==> src/rtl/bus_arbiter4.sv <==
// Round-robin owner selection for the 4-requester shared byte bus. Grant is registered one cycle after req.
// Owner changes always pass through one idle TURN cycle. Requesters are never backpressured; they hold req.
module bus_arbiter4 #(
  parameter int MAX_HOLD = 8
) (
  input  logic       clk,
  input  logic       rst,
  input  logic [3:0] req,
  output logic [3:0] gnt,
  output logic [1:0] sel,
  output logic       bus_en,
  output logic       preempt
);

  localparam int HW = (MAX_HOLD > 2) ? $clog2(MAX_HOLD) : 1;
  localparam logic [HW-1:0] HOLD_LAST = HW'(MAX_HOLD - 1);

  typedef enum logic [1:0] {
    IDLE  = 2'd0,
    GRANT = 2'd1,
    TURN  = 2'd2
  } state_t;

  state_t          state_q, state_d;
  logic [3:0]      gnt_q, gnt_d;
  logic [1:0]      sel_q, sel_d;
  logic            bus_en_q, bus_en_d;
  logic            preempt_q, preempt_d;
  logic [1:0]      ptr_q, ptr_d;
  logic [HW-1:0]   hold_q, hold_d;

  logic            win_vld;
  logic [1:0]      win_idx;
  logic            others;

  // First requester at or after ptr, wrapping modulo 4.
  always_comb begin
    win_vld = 1'b0;
    win_idx = ptr_q;
    for (int k = 0; k < 4; k++) begin
      if (!win_vld && req[ptr_q + 2'(k)]) begin
        win_vld = 1'b1;
        win_idx = ptr_q + 2'(k);
      end
    end
  end

  assign others = |(req & ~gnt_q);

  always_comb begin
    state_d   = state_q;
    gnt_d     = gnt_q;
    sel_d     = sel_q;
    ptr_d     = ptr_q;
    hold_d    = hold_q;
    preempt_d = 1'b0;
    case (state_q)
      IDLE, TURN: begin
        if (win_vld) begin
          state_d = GRANT;
          gnt_d   = 4'b0001 << win_idx;
          sel_d   = win_idx;
          hold_d  = '0;
        end else begin
          state_d = IDLE;
        end
      end
      GRANT: begin
        hold_d = (hold_q == HOLD_LAST) ? hold_q : hold_q + HW'(1);
        // Release wins over preemption when both hold in the same cycle.
        if (!req[sel_q]) begin
          state_d = TURN;
          gnt_d   = '0;
          ptr_d   = sel_q + 2'd1;
        end else if (hold_q == HOLD_LAST && others) begin
          state_d   = TURN;
          gnt_d     = '0;
          ptr_d     = sel_q + 2'd1;
          preempt_d = 1'b1;
        end
      end
      default: begin
        state_d = IDLE;
        gnt_d   = '0;
      end
    endcase
    bus_en_d = |gnt_d;
  end

  always_ff @(posedge clk) begin
    if (rst) begin
      state_q   <= IDLE;
      gnt_q     <= '0;
      sel_q     <= '0;
      bus_en_q  <= 1'b0;
      preempt_q <= 1'b0;
      ptr_q     <= '0;
      hold_q    <= '0;
    end else begin
      state_q   <= state_d;
      gnt_q     <= gnt_d;
      sel_q     <= sel_d;
      bus_en_q  <= bus_en_d;
      preempt_q <= preempt_d;
      ptr_q     <= ptr_d;
      hold_q    <= hold_d;
    end
  end

  assign gnt     = gnt_q;
  assign sel     = sel_q;
  assign bus_en  = bus_en_q;
  assign preempt = preempt_q;

endmodule

==> config.mk <==
export PLATFORM = ihp-sg13g2
export DESIGN_NAME = bus_arbiter4
export DESIGN_NICKNAME = d
export VERILOG_FILES = /design/src/rtl/bus_arbiter4.sv
export SDC_FILE = /design/constraint.sdc
export NUM_CORES = 1
export LEC_CHECK = 0
export ABC_AREA = 0
export ABC_CLOCK_PERIOD_IN_PS = 1400
export BUFFER_PORTS_ARGS = -buffer_cell sg13g2_buf_2
export CORE_AREA = 24 24 87 90
export DETAILED_ROUTE_END_ITERATION = 10
export DIE_AREA = 0 0 111 114
export GPL_TIMING_DRIVEN = 0
export PLACE_DENSITY = 0.64
export SYNTH_ARGS = -nofsm -noshare
export SYNTH_HDL_FRONTEND = slang
export SYNTH_SLANG_ARGS = --single-unit
==> constraint.sdc <==
create_clock -name clk -period 1.4 [get_ports clk]
set_input_delay 0.35 -clock clk [delete_from_list [all_inputs] [get_ports clk]]
set_output_delay 0.35 -clock clk [all_outputs]
set_load 0.05 [all_outputs]
Word-level counts from Yosys, hierarchy flattened
Cells that the tools add are included.
{"block": "word_totals", "word_cells": 76, "register_bits": 15, "out_inout_bits": 8, "input_bits": 6}
{"block": "classes", "shifts": 1, "n_bitwise": 4, "reduce_logical": 16, "n_addsub": 5, "mux": 31, "n_eq_ne": 7, "order_cmp": 5}
{"operator": "less-than comparator 2 x 3 -> 1 bit (second input constant)", "count": 5}
{"operator": "two-way mux 2 bit", "count": 7}
{"operator": "two-way mux 4 bit", "count": 3}
{"operator": "two-way mux 1 bit", "count": 11}
{"operator": "binary-select mux 1 bit (select 2 bit)", "count": 5}
{"operator": "one-hot mux 4 bit (2 select lines)", "count": 1}
{"operator": "OR reduction 4 bit", "count": 2}
{"operator": "two-way mux 3 bit", "count": 2}
{"operator": "one-hot mux 3 bit (2 select lines)", "count": 1}
{"operator": "adder 2 x 1 -> 2 bit (second input constant)", "count": 2}
{"operator": "adder 2 bit (second input constant)", "count": 2}
{"operator": "bitwise AND 4 bit", "count": 1}
{"operator": "logical AND 1 bit", "count": 4}
{"operator": "inequality test 2 bit (second input constant)", "count": 2}
{"operator": "NOT 4 bit", "count": 1}
{"operator": "one-hot mux 2 bit (2 select lines)", "count": 1}
{"operator": "AND reduction 2 bit", "count": 2}
{"operator": "left shift 1 x 2 -> 4 bit (first input constant)", "count": 1}
{"operator": "adder 3 x 1 -> 3 bit (second input constant)", "count": 1}
{"operator": "equality test 3 bit (second input constant)", "count": 1}
{"operator": "zero test 1 bit", "count": 3}
{"operator": "inequality test 3 bit (second input constant)", "count": 1}
{"operator": "AND reduction 3 bit", "count": 1}
{"operator": "OR reduction 3 bit", "count": 1}
{"operator": "7 further kinds", "count": 8}

Logic depth before layout (Yosys ltp)
Gate-level depths: netlist (run 1).
{"block": "depth", "ltp_word": 16, "mapped_depth": 6, "mapped_depth_nobuf": 5}

Worst setup path after synthesis (run 1)
No wires, ideal clock.
{"block": "synth_path", "kind": "reg-to-reg", "from": "register sel_q[0] (netlist: sel[0])", "to": "register bus_en_q (netlist: bus_en)", "t_arrival_ns": 0.991, "path_stages_with_launch": 7, "required_time_ns": 1.262, "setup_slack_ns": 0.271, "path_buffers": 1, "cell_sequence": "dfrbpq_1 mux2_1 nand3_1 a22oi_1 buf_2 inv_1 a221oi_1"}
{"block": "synth_between", "elab_chain_len": 5}
{"item": "start: declaration", "line": "26", "source": "logic [1:0] sel_q, sel_d;"}
{"item": "start signal: assignment", "line": "102", "source": "sel_q <= sel_d;"}
{"item": "binary-select mux 1 bit (select 2 bit)", "line": "71", "source": "if (!req[sel_q]) begin"}
{"item": "two-way mux 1 bit (implied by the code)", "line": "71"}
{"item": "two-way mux 4 bit", "line": "71"}
{"item": "one-hot mux 4 bit (2 select lines)", "line": "57", "source": "case (state_q)"}
{"item": "OR reduction 4 bit", "line": "87", "source": "bus_en_d = |gnt_d;"}
{"item": "end signal: assignment", "line": "103", "source": "bus_en_q <= bus_en_d;"}
{"item": "end: declaration", "line": "27", "source": "logic bus_en_q, bus_en_d;"}
No other way between the ends. The select of a mux whose other input is x is not followed.
A chain may end at the register's enable or synchronous reset.

Worst setup path in the final report (run 1)
{"block": "layout_path", "from": "input req[3]", "to": "register gnt_q[1] (netlist: gnt[1])"}
{"block": "layout_between", "elab_chain_len": 15}
{"item": "start: declaration", "line": "8", "source": "input logic [3:0] req,"}
{"item": "binary-select mux 1 bit (select 2 bit)", "line": "41", "source": "if (!win_vld && req[ptr_q + 2'(k)]) begin"}
{"item": "two-way mux 1 bit (implied by the code)", "line": "41"}
{"item": "two-way mux 1 bit", "line": "41"}
{"item": "zero test 1 bit", "line": "41"}
{"item": "logical AND 1 bit", "line": "41"}
{"item": "two-way mux 1 bit", "line": "41"}
{"item": "zero test 1 bit", "line": "41"}
{"item": "logical AND 1 bit", "line": "41"}
{"item": "two-way mux 1 bit", "line": "41"}
{"item": "zero test 1 bit", "line": "41"}
{"item": "logical AND 1 bit", "line": "41"}
{"item": "two-way mux 2 bit", "line": "41"}
{"item": "left shift 1 x 2 -> 4 bit", "line": "61", "source": "gnt_d = 4'b0001 << win_idx;"}
{"item": "two-way mux 4 bit", "line": "59", "source": "if (win_vld) begin"}
{"item": "one-hot mux 4 bit (2 select lines) (*)", "line": "57"}
{"item": "end signal: assignment", "line": "101", "source": "gnt_q <= gnt_d;"}
{"item": "end: declaration", "line": "25", "source": "logic [3:0] gnt_q, gnt_d;"}
Mark *: on every way between the ends. The rest lies on a longest branch, timed or not. The select of a mux whose other input is x is not followed.

==> qor.txt, run 1 <==
pin count of the biggest net entering global routing - 9
Gate Count Post-Synth - 102
GRT overflow - 0
Clk pin slew, worst setup/hold paths - 60 ps
Placed Cells - 131
first-pass GRT wire length - 4970 µm
synthesis-stage register bit count - 15
pins over their fanout limit - 0
number of global-route vias before repair - 807
ratio of cells with drive above 1 in the final layout - 0.153
WP data required - 1460 ps
Tap Cells - 0
Finished Layout Cells - 137
routed length on Metal2 - 1550 µm
DR WL Metal4 - 90 µm
WP data arrival - 1380 ps
Main synth FF type - dfrbpq_1
warnings from Yosys - 1
Cell Rows - 16
Max Fclk - 757 MHz
post-route ant nets - 0
commonest non-fill, non-tap cell in the layout - buf_2
crit end category - flop
CTS Buffer Depth - 2
cts repair resizes - 0
VDD IR-drop max - 3.42 mV
RSZ-0062 raised after global routing - false
CP startpoint kind - input port
sequential share of power - 0.650
drt first-iter violations - 73
syn_area_per_cell - 15.5 µm²
CTS tree - done
design area - 1870 µm²
fin crit share - 0.943
routability cong. - 0.509
CTS sink count - 15
sw power - 0.000226 W
Pint - 0.000761 W
hold_buf cts - 0
WL Metal3 - 1420 µm
Final Hold Fails - 0
number of port buffers - 13
Clock power frac - 0.173
number of distinct library cells after synthesis - 28
worst hold path class - flop to flop
max cap viols - 0
Die Area - 12700 µm²
CTS root buffer - buf_2
first drt pass iteration count - 4
nets - 144
Leak Pwr - 122 nW
Total GRT Usage - 0.0361
Die Span Y - 114 µm
status - finished, final reports clean
area grow syn2layout - 18.0%
Worst Skew - 12.4 ps
Max H-tree Level - 2
antenna violations before repair - 0
via count - 822
setup bufs post-CTS - 0
post-synth top area cell - dfrbpq_1
final WL - 3060 µm
Slew @ Worst Pin - 377 ps
Crit Path Category - input port to flop
Residual DRC - 0
clock latency on the worst-skew pair - 180 ps
CTS Buf Count - 5
core area - 3800 µm²
final setup fails - 0
area share of the largest cell type after synthesis - 0.464
Mapped Area - 1580 µm²
Sw Ratio - 0.229
top cells by area, synth - dfrbpq_1 46%, a21oi_1 5.7%, o21ai_1 5.7%
sequential element share of the synthesized area - 0.464
IO Count - 14
power after layout - 0.000987 W
Pins Over Slew Limit - 0
critical path fanouts, max - 8
Combinational Power Share - 0.178
Starting Density - 0.416
commonest non-fill, non-tap cells in the layout - 19 x buf_2, 15 x dfrbpq_1, 15 x tiehi
placement-stage cell area - 1820 µm²
drt wl/cell - 22.4 µm
die width - 111 µm
Final min period - 1320 ps
DP Wirelength - 2400 µm
Cell Pwr Density - 529 nW/µm²
Slew headroom - 0.850
n_diodes - 0
vias per cell - 6.00
cells in the mapped netlist, types with 2 or more instances:
cell type,instances
dfrbpq_1,15
a21oi_1,10
o21ai_1,10
nand2_1,8
nand2b_1,8
nor2_1,6
inv_1,5
nand3b_1,4
mux2_1,3
nand3_1,3
nand4_1,3
nor2b_1,3
or2_1,3
or3_1,3
a221oi_1,2
and3_1,2
nor3_1,2
nor4_1,2
kinds of logic (layout without fill, tap and decap cells):
kind of cell,after synthesis,count (layout),share of synthesized area
compound gates,24,24,0.148
xor+xnor,1,1,0.00917
buf+inv,8,29,0.0367
flops,15,15,0.464
mux,3,3,0.0344
other cells,1,15,0.00459
simple gates,50,50,0.303
power by group through the flow:
| stage | clock network [W] | logic, W | registers, W |
|---|---|---|---|
| 5_1_grt | 0.000198 | 0.000193 | 0.000644 |
| 3_5_place_dp | 0 | 0.000174 | 0.000650 |
| 2_1_floorplan | 0 | 0.0000977 | 0.000674 |
| 3_3_place_gp | 0 | 0.000171 | 0.000649 |
| 6_report | 0.000171 | 0.000175 | 0.000641 |
| 4_1_cts | 0.000176 | 0.000175 | 0.000641 |
final cells by class:
type | count | area (µm²)
Buffer | 3 | 30.8
Clock buffer | 5 | 45.4
Clock inverter | 1 | 5.44
Sequential cell | 15 | 735
Multi-Input combinational cell | 78 | 782
Timing Repair Buffer | 15 | 132
Fill cell | 255 | 1940
Tie cell | 15 | 109
Inverter | 5 | 27.2
flip-flops by register name, indices dropped and copies added, names as in the netlist:
register,count
gnt,4
hold_q,3
ptr_q,2
sel,2
state_q,2
bus_en,1
preempt,1
metrics by stage:
| step | hold slack [ps] | TNS [ps] | worst slack (ps) | utilization |
|---|---|---|---|---|
| after floorplan | 285 | 0 | 271 | - |
| after global placement | 307 | 0 | 52.5 | 0.474 |
| after detailed placement | 310 | -237 | -83.4 | 0.478 |
| after CTS | 324 | 0 | 113 | 0.491 |
| after global routing | 336 | 0 | 29.6 | 0.491 |
| final | 325 | 0 | 79.7 | 0.491 |
metal layers:
metal   track usage  vias to the layer above  share of wire
Metal5            0                        -              0
Metal4            0                        0          0.029
Metal3       0.0611                       27           0.46
Metal2       0.0864                      370           0.51
Metal1            -                      425              -
worst max-delay path, stage by stage:
cell	delay, ps
buf_2	60
buf_1	150
nand2_1	80
a21o_1	130
a221oi_1	350
nand4_1	180
a21oi_1	90
worst paths after layout:
path              startpoint         to  slack (ps)  cells past startpoint
setup reg to reg    ptr_q[1]     gnt[1]         220                      5
hold / removal     hold_q[2]  hold_q[2]         320                      2
setup / recovery      req[3]     gnt[1]          80                      7
hold reg to reg    hold_q[2]  hold_q[2]         320                      2
Note: power is estimated with default switching activity, not from simulation.
==> inputs of run 2 (changes only) <==
--- a/config.mk
+++ b/config.mk
@@ -13,6 +13,7 @@
 export DIE_AREA = 0 0 111 114
 export GPL_TIMING_DRIVEN = 0
 export PLACE_DENSITY = 0.64
+export REMOVE_ABC_BUFFERS = 1
 export SYNTH_ARGS = -nofsm -noshare
 export SYNTH_HDL_FRONTEND = slang
 export SYNTH_SLANG_ARGS = --single-unit
==> run 2 against run 1 <==
- critical path depth stayed put
- sequential share of layout area is the same
- total power down 0.54%
- sequential power about the same
- clock skew is 6.6 ps lower
- cell area unchanged
- setup slack improved by 47 ps
- register-to-register slack barely moved
- die area unchanged
- clock power about the same
- critical path type unchanged
==> qor.txt, run 2 (synthesis gave the netlist of run 1 again) <==
commonest non-fill, non-tap cells in the layout - 19 x buf_2, 15 x dfrbpq_1, 15 x tiehi
WP data required - 1450 ps
Metal3 Use GR - 0.0585
CP top delay family - compound AO/OA/AOI/OAI gates
DP Wirelength - 2340 µm
post-route ant nets - 0
Setup TNS - 0 ps
Metal2 usage in global routing - 0.0902
worst hold path class - flop to flop
area grow syn2layout - 18.0%
number of global-route vias before repair - 795
Worst Path Buf+Inv - 2
Die Span Y - 114 µm
Max H-tree Level - 2
CTS root buffer - buf_2
Clk pin slew, worst setup/hold paths - 50 ps
ratio of cells with drive above 1 in the final layout - 0.145
Residual DRC - 0
Tap Cells - 0
IO Count - 14
Final min period - 1270 ps
CTS Buf Count - 5
vias per cell - 5.91
Final Hold Fails - 0
routability cong. - 0.477
RR Startpoint - state_q[0]
max reg flops - 4
CTS tree - done
min-delay src - hold_q[2]
GRT overflow - 0
CTS sink count - 15
die width - 111 µm
drt wl/cell - 21.2 µm
status - finished, final reports clean
WP data arrival - 1330 ps
fin crit share - 0.909
nets - 145
first drt pass iteration count - 4
crit end category - flop
Cell Rows - 16
final setup fails - 0
VDD IR-drop max - 3.79 mV
core area - 3800 µm²
commonest non-fill, non-tap cell in the layout - buf_2
Total GRT Usage - 0.0362
number of port buffers - 13
cell depth of the worst setup path - 7
CP peak stage delay - 300 ps
critical path fanouts, max - 8
max cap viols - 0
final WL - 2930 µm
Hold WS - 320 ps
first-pass GRT wire length - 4770 µm
Cell Pwr Density - 526 nW/µm²
hold depth - 2
crit-path cells - buf_2, buf_1, nand2_1, a21o_1, a221oi_1, nand4_1, a21oi_1
worst setup slack after layout - 127 ps
Slew headroom - 0.868
Starting Density - 0.416
Worst Skew - 5.77 ps
R2R depth - 7
n_diodes - 0
Die Area - 12700 µm²
pin count of the biggest net entering global routing - 9
Pins Over Slew Limit - 0
drt first-iter violations - 72
pins over their fanout limit - 0
Max stage delay cell, worst path - a221oi_1
CTS Buffer Depth - 2
CP startpoint kind - input port
Critical Path Source - req[3]
Max Fclk - 786 MHz
Top Usage Layer GRT - Metal2
Leak Pwr - 128 nW
RSZ-0062 raised after global routing - false
antenna violations before repair - 0
Slew @ Worst Pin - 331 ps
power after layout - 0.000982 W
clock latency on the worst-skew pair - 180 ps
Metal4 GRT Util - 0
via count - 816
Crit Path Category - input port to flop
setup slack after placement - -121 ps
==> run 2: per-layer routing <==
metal	wire length, µm	up-vias
Metal1	-	427
Metal3	1340	21
Metal5	0	-
Metal4	117	0
Metal2	1470	368
==> run 2: worst min-delay path, delay by kind of cell (launching register included) <==
family | cells | cell delay (ps)
DFF | 1 | 200
AOI/OAI and AO/OA | 1 | 60
and+or+nand+nor | 1 | 30
==> run 2: path summary, 6_finish.rpt <==
kind / end / slack (ps)
min: hold_q[2] / 320
min reg2reg: hold_q[2] / 320
max reg2reg: ptr_q[0] / 230
max: gnt[1] / 130
==> run 2: where the power goes <==
part           switching [W]  internal [W]  total [W]
clock              0.0000948     0.0000726   0.000168
sequential         0.0000224      0.000620   0.000642
combinational       0.000104     0.0000679   0.000172
==> run 2: final cells by class <==
class / instances / area (µm²)
Tie cell: 15 / 109
Fill cell: 229 / 1940
Clock buffer: 5 / 45.4
Sequential cell: 15 / 735
Multi-Input combinational cell: 78 / 782
Inverter: 5 / 27.2
Clock inverter: 1 / 5.44
Timing Repair Buffer: 19 / 163
==> run 2: repair_timing <==
action / in CTS / in global routing
setup buffers: 0 / 3
gates resized for setup: 0 / 0
setup endpoints to repair: 0 / 4
hold buffers: 0 / 0
==> run 2: through the flow <==
stage	instances	cell area (µm²)	utilization
2_1_floorplan	113	1650	-
3_3_place_gp	126	1770	0.466
3_5_place_dp	129	1790	0.471
4_1_cts	135	1840	0.485
5_1_grt	138	1870	0.491
6_report	138	1870	0.491
